$ cat config.mk
export PLATFORM = ihp-sg13g2
export DESIGN_NAME = csa_accumulator
export DESIGN_NICKNAME = d
export VERILOG_FILES = /design/src/rtl/csa_accumulator_pkg.sv /design/src/rtl/csa_stage.sv /design/src/rtl/csa_accumulator.sv
export SDC_FILE = /design/constraint.sdc
export NUM_CORES = 1
export LEC_CHECK = 0
export BUFFER_PORTS_ARGS = -buffer_cell sg13g2_buf_2
export CAP_MARGIN = 20
export CORE_UTILIZATION = 30
export DETAILED_ROUTE_END_ITERATION = 16
export PLACE_DENSITY_LB_ADDON = 0.05
export SLEW_MARGIN = 0
export SYNTH_ARGS = -nofsm -noshare
export SYNTH_HDL_FRONTEND = slang
export SYNTH_SLANG_ARGS = --single-unit
$ cat constraint.sdc
create_clock -name CLK -period 1.85 [get_ports CLK]
set_input_delay 0.2775 -clock CLK [delete_from_list [all_inputs] [get_ports CLK]]
set_output_delay 0.2775 -clock CLK [all_outputs]
set_load 0.05 [all_outputs]
$ cat src/rtl/csa_accumulator_pkg.sv
// Shared types and constants for the carry-save accumulator.
//   state_t    : controller state (ACCUM, RESOLVE, DONE), also exported on the
//                top-level debug port so checkers can bind to it.
//   OP_COUNT_W : width of the saturating operand counter.
package csa_accumulator_pkg;

  typedef enum logic [1:0] {
    ACCUM   = 2'd0,
    RESOLVE = 2'd1,
    DONE    = 2'd2
  } state_t;

  localparam int OP_COUNT_W = 16;

endpackage

$ cat src/rtl/csa_stage.sv
// One level of 3:2 carry-save compression across WIDTH bits.
// Ports:
//   a, b, c : three addends
//   sum     : bitwise sum (a ^ b ^ c)
//   carry   : majority vector shifted left by one; the carry out of the top
//             bit is dropped, giving modulo 2^WIDTH arithmetic.
// Purely combinational; sum + carry == a + b + c (mod 2^WIDTH).
module csa_stage #(
  parameter int WIDTH = 40
) (
  input  logic [WIDTH-1:0] a,
  input  logic [WIDTH-1:0] b,
  input  logic [WIDTH-1:0] c,
  output logic [WIDTH-1:0] sum,
  output logic [WIDTH-1:0] carry
);

  // Only the lower WIDTH-1 majority bits survive the left shift.
  logic [WIDTH-2:0] maj;

  assign sum   = a ^ b ^ c;
  assign maj   = (a[WIDTH-2:0] & b[WIDTH-2:0])
               | (a[WIDTH-2:0] & c[WIDTH-2:0])
               | (b[WIDTH-2:0] & c[WIDTH-2:0]);
  assign carry = {maj, 1'b0};

endmodule

$ cat src/rtl/csa_accumulator.sv
// Multi-operand accumulator holding its running total in carry-save form.
// Operands are absorbed one per cycle with no carry propagation; after the
// last operand the redundant pair is resolved CHUNK bits per cycle and the
// binary result is offered on a valid/ready output.
// Ports:
//   CLK, nRST            : clock, synchronous active-low reset
//   clear                : synchronous abort, returns to empty ACCUM
//   in_valid/in_ready    : operand handshake (operand, is_signed, in_last)
//   out_valid/out_ready  : result handshake (result, op_count)
//   result               : resolved total modulo 2^ACC_WIDTH
//   op_count             : operands accepted, saturating
//   state                : controller state, for observation only
//
// Handshake: a transfer happens on a rising edge where valid and ready are
// both high. in_ready and out_valid are registered and never depend on the
// same-cycle in_valid/out_ready; once out_valid rises, result and op_count
// hold until the transfer edge.
module csa_accumulator
  import csa_accumulator_pkg::*;
#(
  parameter int BIT_WIDTH = 32,
  parameter int ACC_WIDTH = 40,
  parameter int CHUNK     = 8
) (
  input  logic                  CLK,
  input  logic                  nRST,
  input  logic                  clear,
  input  logic                  in_valid,
  output logic                  in_ready,
  input  logic [BIT_WIDTH-1:0]  operand,
  input  logic                  is_signed,
  input  logic                  in_last,
  output logic                  out_valid,
  input  logic                  out_ready,
  output logic [ACC_WIDTH-1:0]  result,
  output logic [OP_COUNT_W-1:0] op_count,
  output state_t                state
);

  localparam int NCHUNK = ACC_WIDTH / CHUNK;
  localparam int K_W    = (NCHUNK > 1) ? $clog2(NCHUNK) : 1;
  localparam logic [K_W-1:0] K_LAST = K_W'(NCHUNK - 1);

  state_t                state_q, state_d;
  logic [ACC_WIDTH-1:0]  sum_r, carry_r, result_r;
  logic [ACC_WIDTH-1:0]  ext_op, csa_sum, csa_carry;
  logic [OP_COUNT_W-1:0] count_r;
  logic [K_W-1:0]        k_r;
  logic                  rcarry_r;
  logic                  in_ready_r, out_valid_r;
  logic                  accept, zero_all;
  logic [CHUNK:0]        chunk_sum;

  // Reset and clear share one path: both return to an empty accumulation.
  assign zero_all = !nRST || clear;
  assign accept   = in_valid && in_ready_r;

  assign ext_op = is_signed ? ACC_WIDTH'($signed(operand)) : ACC_WIDTH'(operand);

  csa_stage #(.WIDTH(ACC_WIDTH)) u_stage (
    .a     (sum_r),
    .b     (carry_r),
    .c     (ext_op),
    .sum   (csa_sum),
    .carry (csa_carry)
  );

  // One CHUNK-bit ripple slice per RESOLVE cycle; bit CHUNK is the carry
  // handed to the next slice.
  assign chunk_sum = {1'b0, sum_r[int'(k_r)*CHUNK +: CHUNK]}
                   + {1'b0, carry_r[int'(k_r)*CHUNK +: CHUNK]}
                   + {{CHUNK{1'b0}}, rcarry_r};

  always_ff @(posedge CLK) begin
    if (!nRST) begin
      state_q <= ACCUM;
    end else begin
      state_q <= state_d;
    end
  end

  always_comb begin
    state_d = state_q;
    unique case (state_q)
      ACCUM:   if (accept && in_last) state_d = RESOLVE;
      RESOLVE: if (k_r == K_LAST)     state_d = DONE;
      DONE:    if (out_ready)         state_d = ACCUM;
      default:                        state_d = ACCUM;
    endcase
    if (zero_all) state_d = ACCUM;
  end

  always_ff @(posedge CLK) begin
    if (zero_all) begin
      sum_r       <= '0;
      carry_r     <= '0;
      result_r    <= '0;
      count_r     <= '0;
      k_r         <= '0;
      rcarry_r    <= 1'b0;
      in_ready_r  <= 1'b1;
      out_valid_r <= 1'b0;
    end else begin
      // Flags follow the next state so they are valid in the same cycle the
      // state register changes.
      in_ready_r  <= (state_d == ACCUM);
      out_valid_r <= (state_d == DONE);
      unique case (state_q)
        ACCUM: begin
          if (accept) begin
            sum_r    <= csa_sum;
            carry_r  <= csa_carry;
            if (count_r != '1) count_r <= count_r + OP_COUNT_W'(1);
            k_r      <= '0;
            rcarry_r <= 1'b0;
          end
        end
        RESOLVE: begin
          // The carry out of the final chunk is discarded by the next
          // accumulation clearing rcarry_r (wrap-around).
          result_r[int'(k_r)*CHUNK +: CHUNK] <= chunk_sum[CHUNK-1:0];
          rcarry_r <= chunk_sum[CHUNK];
          k_r      <= k_r + K_W'(1);
        end
        DONE: begin
          if (out_ready) begin
            sum_r    <= '0;
            carry_r  <= '0;
            result_r <= '0;
            count_r  <= '0;
          end
        end
        default: ;
      endcase
    end
  end

  assign in_ready  = in_ready_r;
  assign out_valid = out_valid_r;
  assign result    = result_r;
  assign op_count  = count_r;
  assign state     = state_q;

endmodule

==> results of run 1 <==
-- report_power, final --
group | switching (uW) | internal (uW)
Combinational | 269 | 159
Clock | 1200 | 2590
Sequential | 28.4 | 4230
-- cell families (layout without fill, tap and decap cells) --
kind of cell,after synthesis,after routing
muxes,19,19
and+or+nand+nor,428,428
buffers and inverters,109,333
DFF,143,143
xor gates and xnor gates,105,105
other,1,143
AOI/OAI and AO/OA,205,205
-- final timing paths --
kind                                  from    endpoint  cells past startpoint
worst max-delay path                k_r[1]  result[38]                     11
worst min-delay path            operand[0]  carry_r[1]                      3
worst max register to register      k_r[1]  result[38]                     11
worst min register to register   sum_r[39]   sum_r[39]                      1
-- sequential cells by signal, summed over array words and instances (netlist names) --
register	flops
rcarry_r	1
result	40
carry_r	39
state	2
op_count	16
k_r	3
sum_r	40
out_valid	1
in_ready	1
-- per-layer routing --
layer   part of all wire [%]  vias to the layer above
Metal3                    44                       59
Metal4                   1.6                        0
Metal5                     0                        -
Metal2                    54                     3437
Metal1                     -                     4128
-- cell usage in the layout (no fill, tap or decap), drive strengths merged, types with 17 or more instances in the layout --
cell type / count
a21oi: 99
a22oi: 41
buf: 300
dfrbpq: 143
inv: 33
nand2: 76
nand3: 54
nand4: 17
nor2: 220
o21ai: 47
tiehi: 143
xnor2: 87
xor2: 18
-- cell type report --
cell class,count,area (sq um)
fill,3307,31000
multi-input combinational,757,7644
sequential,143,7011
timing repair buffer,251,2248
clock buffer,49,1504
tie,143,1038
inverter,18,103.4
clock inverter,15,81.65
-- per-stage QoR --
stage / std cells / area, sq um / total power [uW]
after floorplan: 1152 / 16540 / 4556
after CTS: 1359 / 19400 / 8552
after detailed placement: 1295 / 17810 / 4722
after global placement: 1295 / 17810 / 4723
after global routing: 1376 / 19630 / 8773
final: 1376 / 19630 / 8480
-- critical path, stage by stage, from the launching register on --
cell      delay [ns]
dfrbpq_2        0.20
buf_8           0.09
mux2_1          0.16
a221oi_1        0.14
a21o_1          0.13
a221oi_1        0.11
o21ai_1         0.15
buf_2           0.13
a221oi_1        0.10
nor4_2          0.13
and4_2          0.26
o21ai_1         0.07
-- timing repair --
item / CTS / global route
pin swaps: 0 / 29
setup buffers: 0 / 17
endpoints found under the setup margin: 4 / 26
gates cloned: 0 / 0
resized for setup: 1 / 18
hold buffers: 0 / 0
==> summary.txt, run 1 <==
Outcome
  • Status: complete, but fails checks
  • Failing checks: fanout limit

Clock network
  • Worst-skew pair later-pin latency: 0.37 ns
  • Max H-tree Level: 5
  • CTS tree: done
  • CTS max path bufs: 3
  • # clock sinks: 143
  • CTS buffer count: 49
  • Clock root cell: buf_8
  • CTS clock-pin slew for the worst setup and hold paths: 0.03 ns

STA
  • Final period util: 96.61%
  • Fmax: 559.5 MHz
  • Slew margin rel.: 85.94%
  • Final Hold Viols: 0
  • Hold Slack: 0.1062 ns
  • RSZ-0062 raised after global routing: true
  • Worst-Margin Slew: 0.3526 ns
  • Endpoints failing setup: 0
  • Pins over their fanout limit: 1
  • TNS Setup: 0 ns
  • Post-layout min period: 1.787 ns
  • Clock Skew: 0.008926 ns
  • Final Worst Setup Slack: 0.06267 ns
  • Fin. max-slew vios: 0

Floorplan
  • N_taps: 0
  • Initial cell density of the core: 30.63%
  • Die Area: 0.06885 sq mm
  • Core Area: 0.05063 sq mm
  • Die Wd: 262.4 um
  • Row count: 59
  • Die Y-Extent: 262.4 um
  • Boundary Pins: 99

Layout
  • Synth-to-Final Area Change: 26.55%
  • Fin nets: 1402
  • ANT cells: 0
  • Finished Core Util: 38.77%
  • Layout cell share with drive strength beyond 1: 14.61%

Detailed routing
  • Wire length on Metal3: 16.54 mm
  • Number of remaining DRC errors: 0
  • Wire length on Metal2: 20.24 mm
  • Antenna viol nets, final: 0
  • Drt total wl: 37.37 mm
  • Wire length on Metal4: 593 um
  • Vias per cell: 5.541
  • DR WL/cell: 27.16 um
  • DR vias: 7624
  • Iteration count of the initial detailed-routing pass: 4
  • Drt initial violations: 348

Placement
  • Detailed Place HPWL: 29.26 mm
  • Final Wtd Congestion: 0.4781
  • IO Port Bufs: 98
  • Dpl ws: -0.02450 ns

Worst setup path
  • FF-to-FF setup slack: 0.06 ns
  • Worst EP required: 2.10 ns
  • CP max FO: 7
  • Crit path capture type: register
  • Crit path arrival time: 2.04 ns
  • Critical Path Source Type: register
  • Critical path class: register to register

Power and ir drop
  • Pleak: 2.017 uW
  • Max VDD drop: 7.168 mV
  • PwrDens: 432.0 mW/mm^2

Synth
  • Seq/Total Area, Yosys: 45.17%
  • Syn avg cell area: 15.36 sq um
  • Post-synthesis xor/xnor area fraction: 9.827%
  • Mux share of post-synthesis cell area: 3.638%
  • Seq cells post-synth: 143
  • Synth top area share: 45.17%
  • Total number of yosys warnings: 1
  • Commonest cells post-synth: nor2_1, dfrbpq_1, a21oi_1
  • Area of the mapped netlist: 0.01551 sq mm
  • Synth cell types: 36
  • Compound-gate portion of the synthesized area: 13.22%
  • Yosys top cell by area: dfrbpq_1
  • Top-count cell post-synth: nor2_1
  • Largest family of logic cells by synthesized area: simple AND/OR/NAND/NOR gates
  • Simple-Gate Fraction of Synth Area: 22.39%
  • Post-synth top flop: dfrbpq_1
  • Post-Syn Instances: 1010
  • Top post-synthesis cells by area: dfrbpq_1, nor2_1, xnor2_1

Global routing
  • Busiest layer in global routing: Metal2
  • GR Util Metal3: 11.39%
  • Total GRT Usage: 7.164%
  • Number of antenna violations at the first check in global routing: 0
  • First-pass GRT wire length: 55.93 mm
  • Largest net degree at the start of global routing: 17
  • Vias in the first global route: 7811
  • Total gr overflow: 0
  • GR Util Metal2: 17.78%
  • Metal4 usage: 0.1314%

Job
  • Max Cap Viol: 0

Hold path
  • HP Class: input port to register
Power figures use the tool's default switching activity.
==> run 2, diff against run 1 <==
--- a/config.mk
+++ b/config.mk
@@ -7,8 +7,10 @@
 export LEC_CHECK = 0
 export BUFFER_PORTS_ARGS = -buffer_cell sg13g2_buf_2
 export CAP_MARGIN = 20
+export CORE_MARGIN = 30
 export CORE_UTILIZATION = 30
 export DETAILED_ROUTE_END_ITERATION = 16
+export GPL_TIMING_DRIVEN = 0
 export PLACE_DENSITY_LB_ADDON = 0.05
 export SLEW_MARGIN = 0
 export SYNTH_ARGS = -nofsm -noshare
==> constraint.sdc (replaced) <==
create_clock -name CLK -period 2 [get_ports CLK]
set_input_delay 0.3 -clock CLK [delete_from_list [all_inputs] [get_ports CLK]]
set_output_delay 0.3 -clock CLK [all_outputs]
set_load 0.05 [all_outputs]
==> summary.txt, run 2 (synthesized netlist as in run 1, its figures left out) <==
Floorplan
  • N_taps: 0
  • Row count: 60
  • Initial cell density of the core: 30.12%
  • Boundary Pins: 99
  • Die Area: 0.08259 sq mm
  • Die Y-Extent: 287.4 um
  • Core Area: 0.05149 sq mm
  • Die Wd: 287.4 um

Placement
  • Detailed Place HPWL: 33.53 mm
  • Final Wtd Congestion: 0.5051
  • Placed cells: 1304
  • IO Port Bufs: 98

STA
  • Pins over their fanout limit: 1
  • Slew margin rel.: 85.47%
  • Fin. max-slew vios: 0
  • Final period util: 98.62%
  • Final Hold Viols: 0
  • Worst-Margin Slew: 0.3642 ns
  • Endpoints failing setup: 0
  • Hold Slack: 0.1390 ns
  • Post-layout min period: 1.972 ns
  • RSZ-0062 raised after global routing: true
  • Clock Skew: 0.007966 ns
  • Fmax: 507.0 MHz

Global routing
  • Largest net degree at the start of global routing: 17
  • Total gr overflow: 0
  • First-pass GRT wire length: 61.90 mm
  • Vias in the first global route: 8040
  • Number of antenna violations at the first check in global routing: 0
  • Total GRT Usage: 6.844%

Power and ir drop
  • Comb power frac: 5.5%
  • Flop pwr share: 49.8%
  • Clk pwr share: 44.7%
  • PwrDens: 391.2 mW/mm^2
  • Pleak: 2.039 uW
  • Power Internal: 6469 uW
  • Sw Pwr: 1444 uW
  • Switching Fraction: 18.25%
  • Max VDD drop: 12.21 mV

Clock network
  • Worst-skew pair later-pin latency: 0.37 ns
  • CTS max path bufs: 3
  • Clock root cell: buf_8
  • CTS tree: done
  • # hold bufs at CTS: 0
  • CTS clock-pin slew for the worst setup and hold paths: 0.03 ns
  • Max H-tree Level: 5
  • CTS buffer count: 49
  • # clock sinks: 143

Hold path
  • HP Class: input port to register
  • Hold-critical path depth: 3

Layout
  • FILL cells: 3367
  • Fin nets: 1436
  • Commonest non-fill, non-tap cell in the layout: nor2_1
  • ANT cells: 0
  • Register Area: 0.007011 sq mm
  • Multi-input combinational cell area: 0.007697 sq mm
  • Most frequent cells in the layout: nor2_1, buf_1, tiehi
  • Final std cells w/o fill: 1410
  • Layout cell share with drive strength beyond 1: 15.53%
  • Synth-to-Final Area Change: 30.45%

Detailed routing
  • DR vias: 7842
  • Drt total wl: 42.73 mm
  • Drt initial violations: 366
  • DR WL/cell: 30.31 um
  • Iteration count of the initial detailed-routing pass: 4
  • Antenna viol nets, final: 0
  • Number of remaining DRC errors: 0
  • Vias per cell: 5.562

Worst setup path
  • Crit path capture type: register
  • CP max FO: 8
  • Critical Path Source Type: register
  • Reg2Reg Depth: 13
  • Worst EP required: 2.25 ns
  • Crit path arrival time: 2.22 ns
  • Critical path class: register to register

Job
  • Max Cap Viol: 0

Outcome
  • Status: complete, but fails checks
  • Failing checks: fanout limit
-- run 2: final timing paths --
kind | from | to | slack, ns
setup / recovery | k_r[1] | result[14] | 0.03
hold / removal | operand[0] | carry_r[1] | 0.14
setup reg to reg | k_r[1] | result[14] | 0.03
hold reg to reg | sum_r[39] | sum_r[39] | 0.27
-- run 2: layout make-up --
class | count | area share (%)
Tie cell | 143 | 5.129
Buffer | 88 | 4.331
Clock inverter | 15 | 0.4035
Multi-Input combinational cell | 757 | 38.04
Clock buffer | 49 | 7.434
Sequential cell | 143 | 34.65
Inverter | 18 | 0.4932
Timing Repair Buffer | 197 | 9.523
-- run 2: power groups by stage --
stage	sequential [uW]	clock, uW	combinational (uW)
floorplan	3970	0	246
detailed placement	3970	0	412
global route	3940	3740	492
global placement	3970	0	388
finish	3940	3540	437
CTS	3940	3600	430
-- run 2: worst max-delay path, stage by stage, from the launching register on --
cell,delay [ns]
dfrbpq_2,0.21
buf_8,0.09
buf_16,0.08
buf_4,0.08
mux4_1,0.23
o21ai_1,0.09
buf_1,0.14
or2_1,0.13
or4_1,0.20
and4_1,0.12
nor4_2,0.14
and4_1,0.20
buf_8,0.09
o21ai_1,0.06
-- run 2: what timing repair did --
| item | 4_1_cts | 5_1_grt |
|---|---|---|
| resized for setup | 36 | 37 |
| setup endpoints to repair | 42 | 70 |
| setup buffers | 17 | 28 |
| pin swaps | 17 | 38 |
-- run 2: through the flow --
step	util (%)	worst slack, ns	power (uW)	area (sq um)	setup TNS [ns]
6_report	39.30	0.02760	7916	20230	0
5_1_grt	39.30	-0.1038	8167	20230	-1.013
4_1_cts	38.42	0.00009037	7970	19780	0
3_5_place_dp	34.61	-0.9341	4385	17820	-24.40
3_3_place_gp	33.85	-0.2072	4361	17430	-2.998
2_1_floorplan	-	0.2377	4214	16540	0
-- run 2: per-layer routing --
layer / routed length (um) / GRT usage (%) / part of all wire [%] / vias to the layer above
Metal5: 0 / 0 / 0 / -
Metal4: 367 / 0 / 0.86 / 0
Metal3: 19420 / 11.17 / 45 / 77
Metal2: 22940 / 16.76 / 54 / 3573
Metal1: - / - / - / 4192
==> run 3, diff against run 2 <==
--- a/config.mk
+++ b/config.mk
@@ -5,11 +5,11 @@
 export SDC_FILE = /design/constraint.sdc
 export NUM_CORES = 1
 export LEC_CHECK = 0
-export BUFFER_PORTS_ARGS = -buffer_cell sg13g2_buf_2
 export CAP_MARGIN = 20
 export CORE_MARGIN = 30
 export CORE_UTILIZATION = 30
 export DETAILED_ROUTE_END_ITERATION = 16
+export DONT_BUFFER_PORTS = 1
 export GPL_TIMING_DRIVEN = 0
 export PLACE_DENSITY_LB_ADDON = 0.05
 export SLEW_MARGIN = 0
==> summary.txt, run 3 (synthesized netlist as in run 1, its figures left out) <==
Outcome
  • Status: complete, but fails checks
  • Failing checks: fanout limit

Global routing
  • First-pass GRT wire length: 60.37 mm
  • Largest net degree at the start of global routing: 17
  • Total GRT Usage: 6.757%
  • Vias in the first global route: 7626
  • Number of antenna violations at the first check in global routing: 0
  • Total gr overflow: 0

Detailed routing
  • Wire length on Metal2: 22.23 mm
  • DR WL/cell: 32.58 um
  • Number of remaining DRC errors: 0
  • Drt total wl: 42.59 mm
  • Drt initial violations: 334
  • Antenna viol nets, final: 0
  • Vias per cell: 5.814
  • DR vias: 7599
  • Wire length on Metal4: 1.062 mm
  • Wire length on Metal3: 19.30 mm
  • Iteration count of the initial detailed-routing pass: 4

Clock network
  • Clock root cell: buf_8
  • CTS tree: done
  • # clock sinks: 143
  • Worst-skew pair later-pin latency: 0.38 ns
  • CTS buffer count: 49
  • CTS clock-pin slew for the worst setup and hold paths: 0.03 ns
  • CTS max path bufs: 3
  • Max H-tree Level: 5

Floorplan
  • Core Area: 0.05149 sq mm
  • N_taps: 0
  • Initial cell density of the core: 30.12%
  • Die Area: 0.08259 sq mm
  • Boundary Pins: 99
  • Die Y-Extent: 287.4 um
  • Die Wd: 287.4 um
  • Row count: 60

STA
  • Hold Slack: 0.06492 ns
  • Worst-Margin Slew: 0.3832 ns
  • Final period util: 99.02%
  • Final Hold Viols: 0
  • Endpoints failing setup: 0
  • Final Worst Setup Slack: 0.01962 ns
  • RSZ-0062 raised after global routing: true
  • Fin. max-slew vios: 0
  • Clock Skew: 0.008619 ns
  • Post-layout min period: 1.980 ns
  • Pins over their fanout limit: 1
  • TNS Setup: 0 ns
  • Slew margin rel.: 84.72%
  • Fmax: 505.0 MHz

Worst setup path
  • CP max FO: 8
  • Critical Path Source Type: register
  • Critical Path Start: k_r[1]
  • CP max-delay cell: and4_2
  • Critical path's largest stage delay: 0.27 ns
  • Reg-to-Reg Start: k_r[1]
  • Reg2Reg Depth: 13
  • Crit path cell chain: buf_8 -> buf_8 -> buf_16 -> mux2_1 -> a221oi_1 -> nand2_1 -> o21ai_1 -> buf_2 -> buf_1 -> a221oi_1 -> nor4_2 -> and4_2 -> o21ai_1
  • Crit path arrival time: 2.23 ns
  • Crit path capture type: register
  • Worst EP required: 2.25 ns
  • Critical path class: register to register

Layout
  • Commonest non-fill, non-tap cell in the layout: nor2_1
  • Final std cells w/o fill: 1307
  • Fin nets: 1333
  • Most frequent cells in the layout: nor2_1, tiehi, buf_1
  • Synth-to-Final Area Change: 24.11%
  • FILL cells: 3340
  • Layout cell share with drive strength beyond 1: 10.18%
  • ANT cells: 0

Placement
  • Final Wtd Congestion: 0.5073
  • Placed cells: 1206
  • Dpl ws: -0.7854 ns
  • Detailed Place HPWL: 33.25 mm
  • IO Port Bufs: 0

Power and ir drop
  • Pleak: 2.101 uW
  • Max VDD drop: 9.471 mV
  • PwrDens: 408.1 mW/mm^2

Job
  • Max Cap Viol: 0

Hold path
  • HP Class: input port to register
  • Worst hold start: operand[0]
  • Hold-critical path depth: 2
[run 3: where the power goes]
part           switching, uW  internal, uW  total [uW]
sequential              30.2          3920        3950
combinational            247           133         380
clock                   1130          2390        3530
total                   1410          6440        7860
[run 3: layout make-up]
class	count	area [sq um]	area share, %
clock buffers	49	1504	7.813
flip-flops and latches	143	7024	36.48
tie cells	143	1038	5.391
multi-input cells	757	7700	40.00
plain buffers	86	803.8	4.175
repair buffers	96	999.7	5.193
clock inverters	15	81.65	0.4241
inverters	18	99.79	0.5184
[run 3: metal layers]
layer	track usage, %	vias to the layer above	part of all wire [%]
Metal5	0	-	0
Metal4	0.1521	0	2.5
Metal3	11.00	136	45
Metal2	16.44	3479	52
Metal1	-	3984	-
[run 3: what timing repair did]
item / 4_1_cts / 5_1_grt
setup endpoints to repair: 89 / 80
hold endpoints to repair: 0 / 0
setup buffers: 24 / 19
resized for setup: 40 / 42
pin swaps: 14 / 31
hold buffers: 0 / 0
[run 3: path summary, 6_finish.rpt]
path	end	slack, ns
max	result[30]	0.02
min	carry_r[1]	0.06
max reg2reg	result[30]	0.02
min reg2reg	sum_r[39]	0.27
[run 3: per-stage QoR]
step,cell area (sq um),total power (uW),utilization (%)
floorplan,16540,4214,-
global placement,16540,4319,32.12
detailed placement,16930,4342,32.89
CTS,18890,7907,36.68
global route,19250,8103,37.39
finish,19250,7855,37.39
[run 3: critical path: cells and delay by family, from the launching register on]
| family | cells | cell delay [ns] |
|---|---|---|
| buf+inv | 5 | 0.46 |
| mux | 1 | 0.19 |
| simple gates | 3 | 0.55 |
| compound gates | 4 | 0.45 |
| flops | 1 | 0.22 |
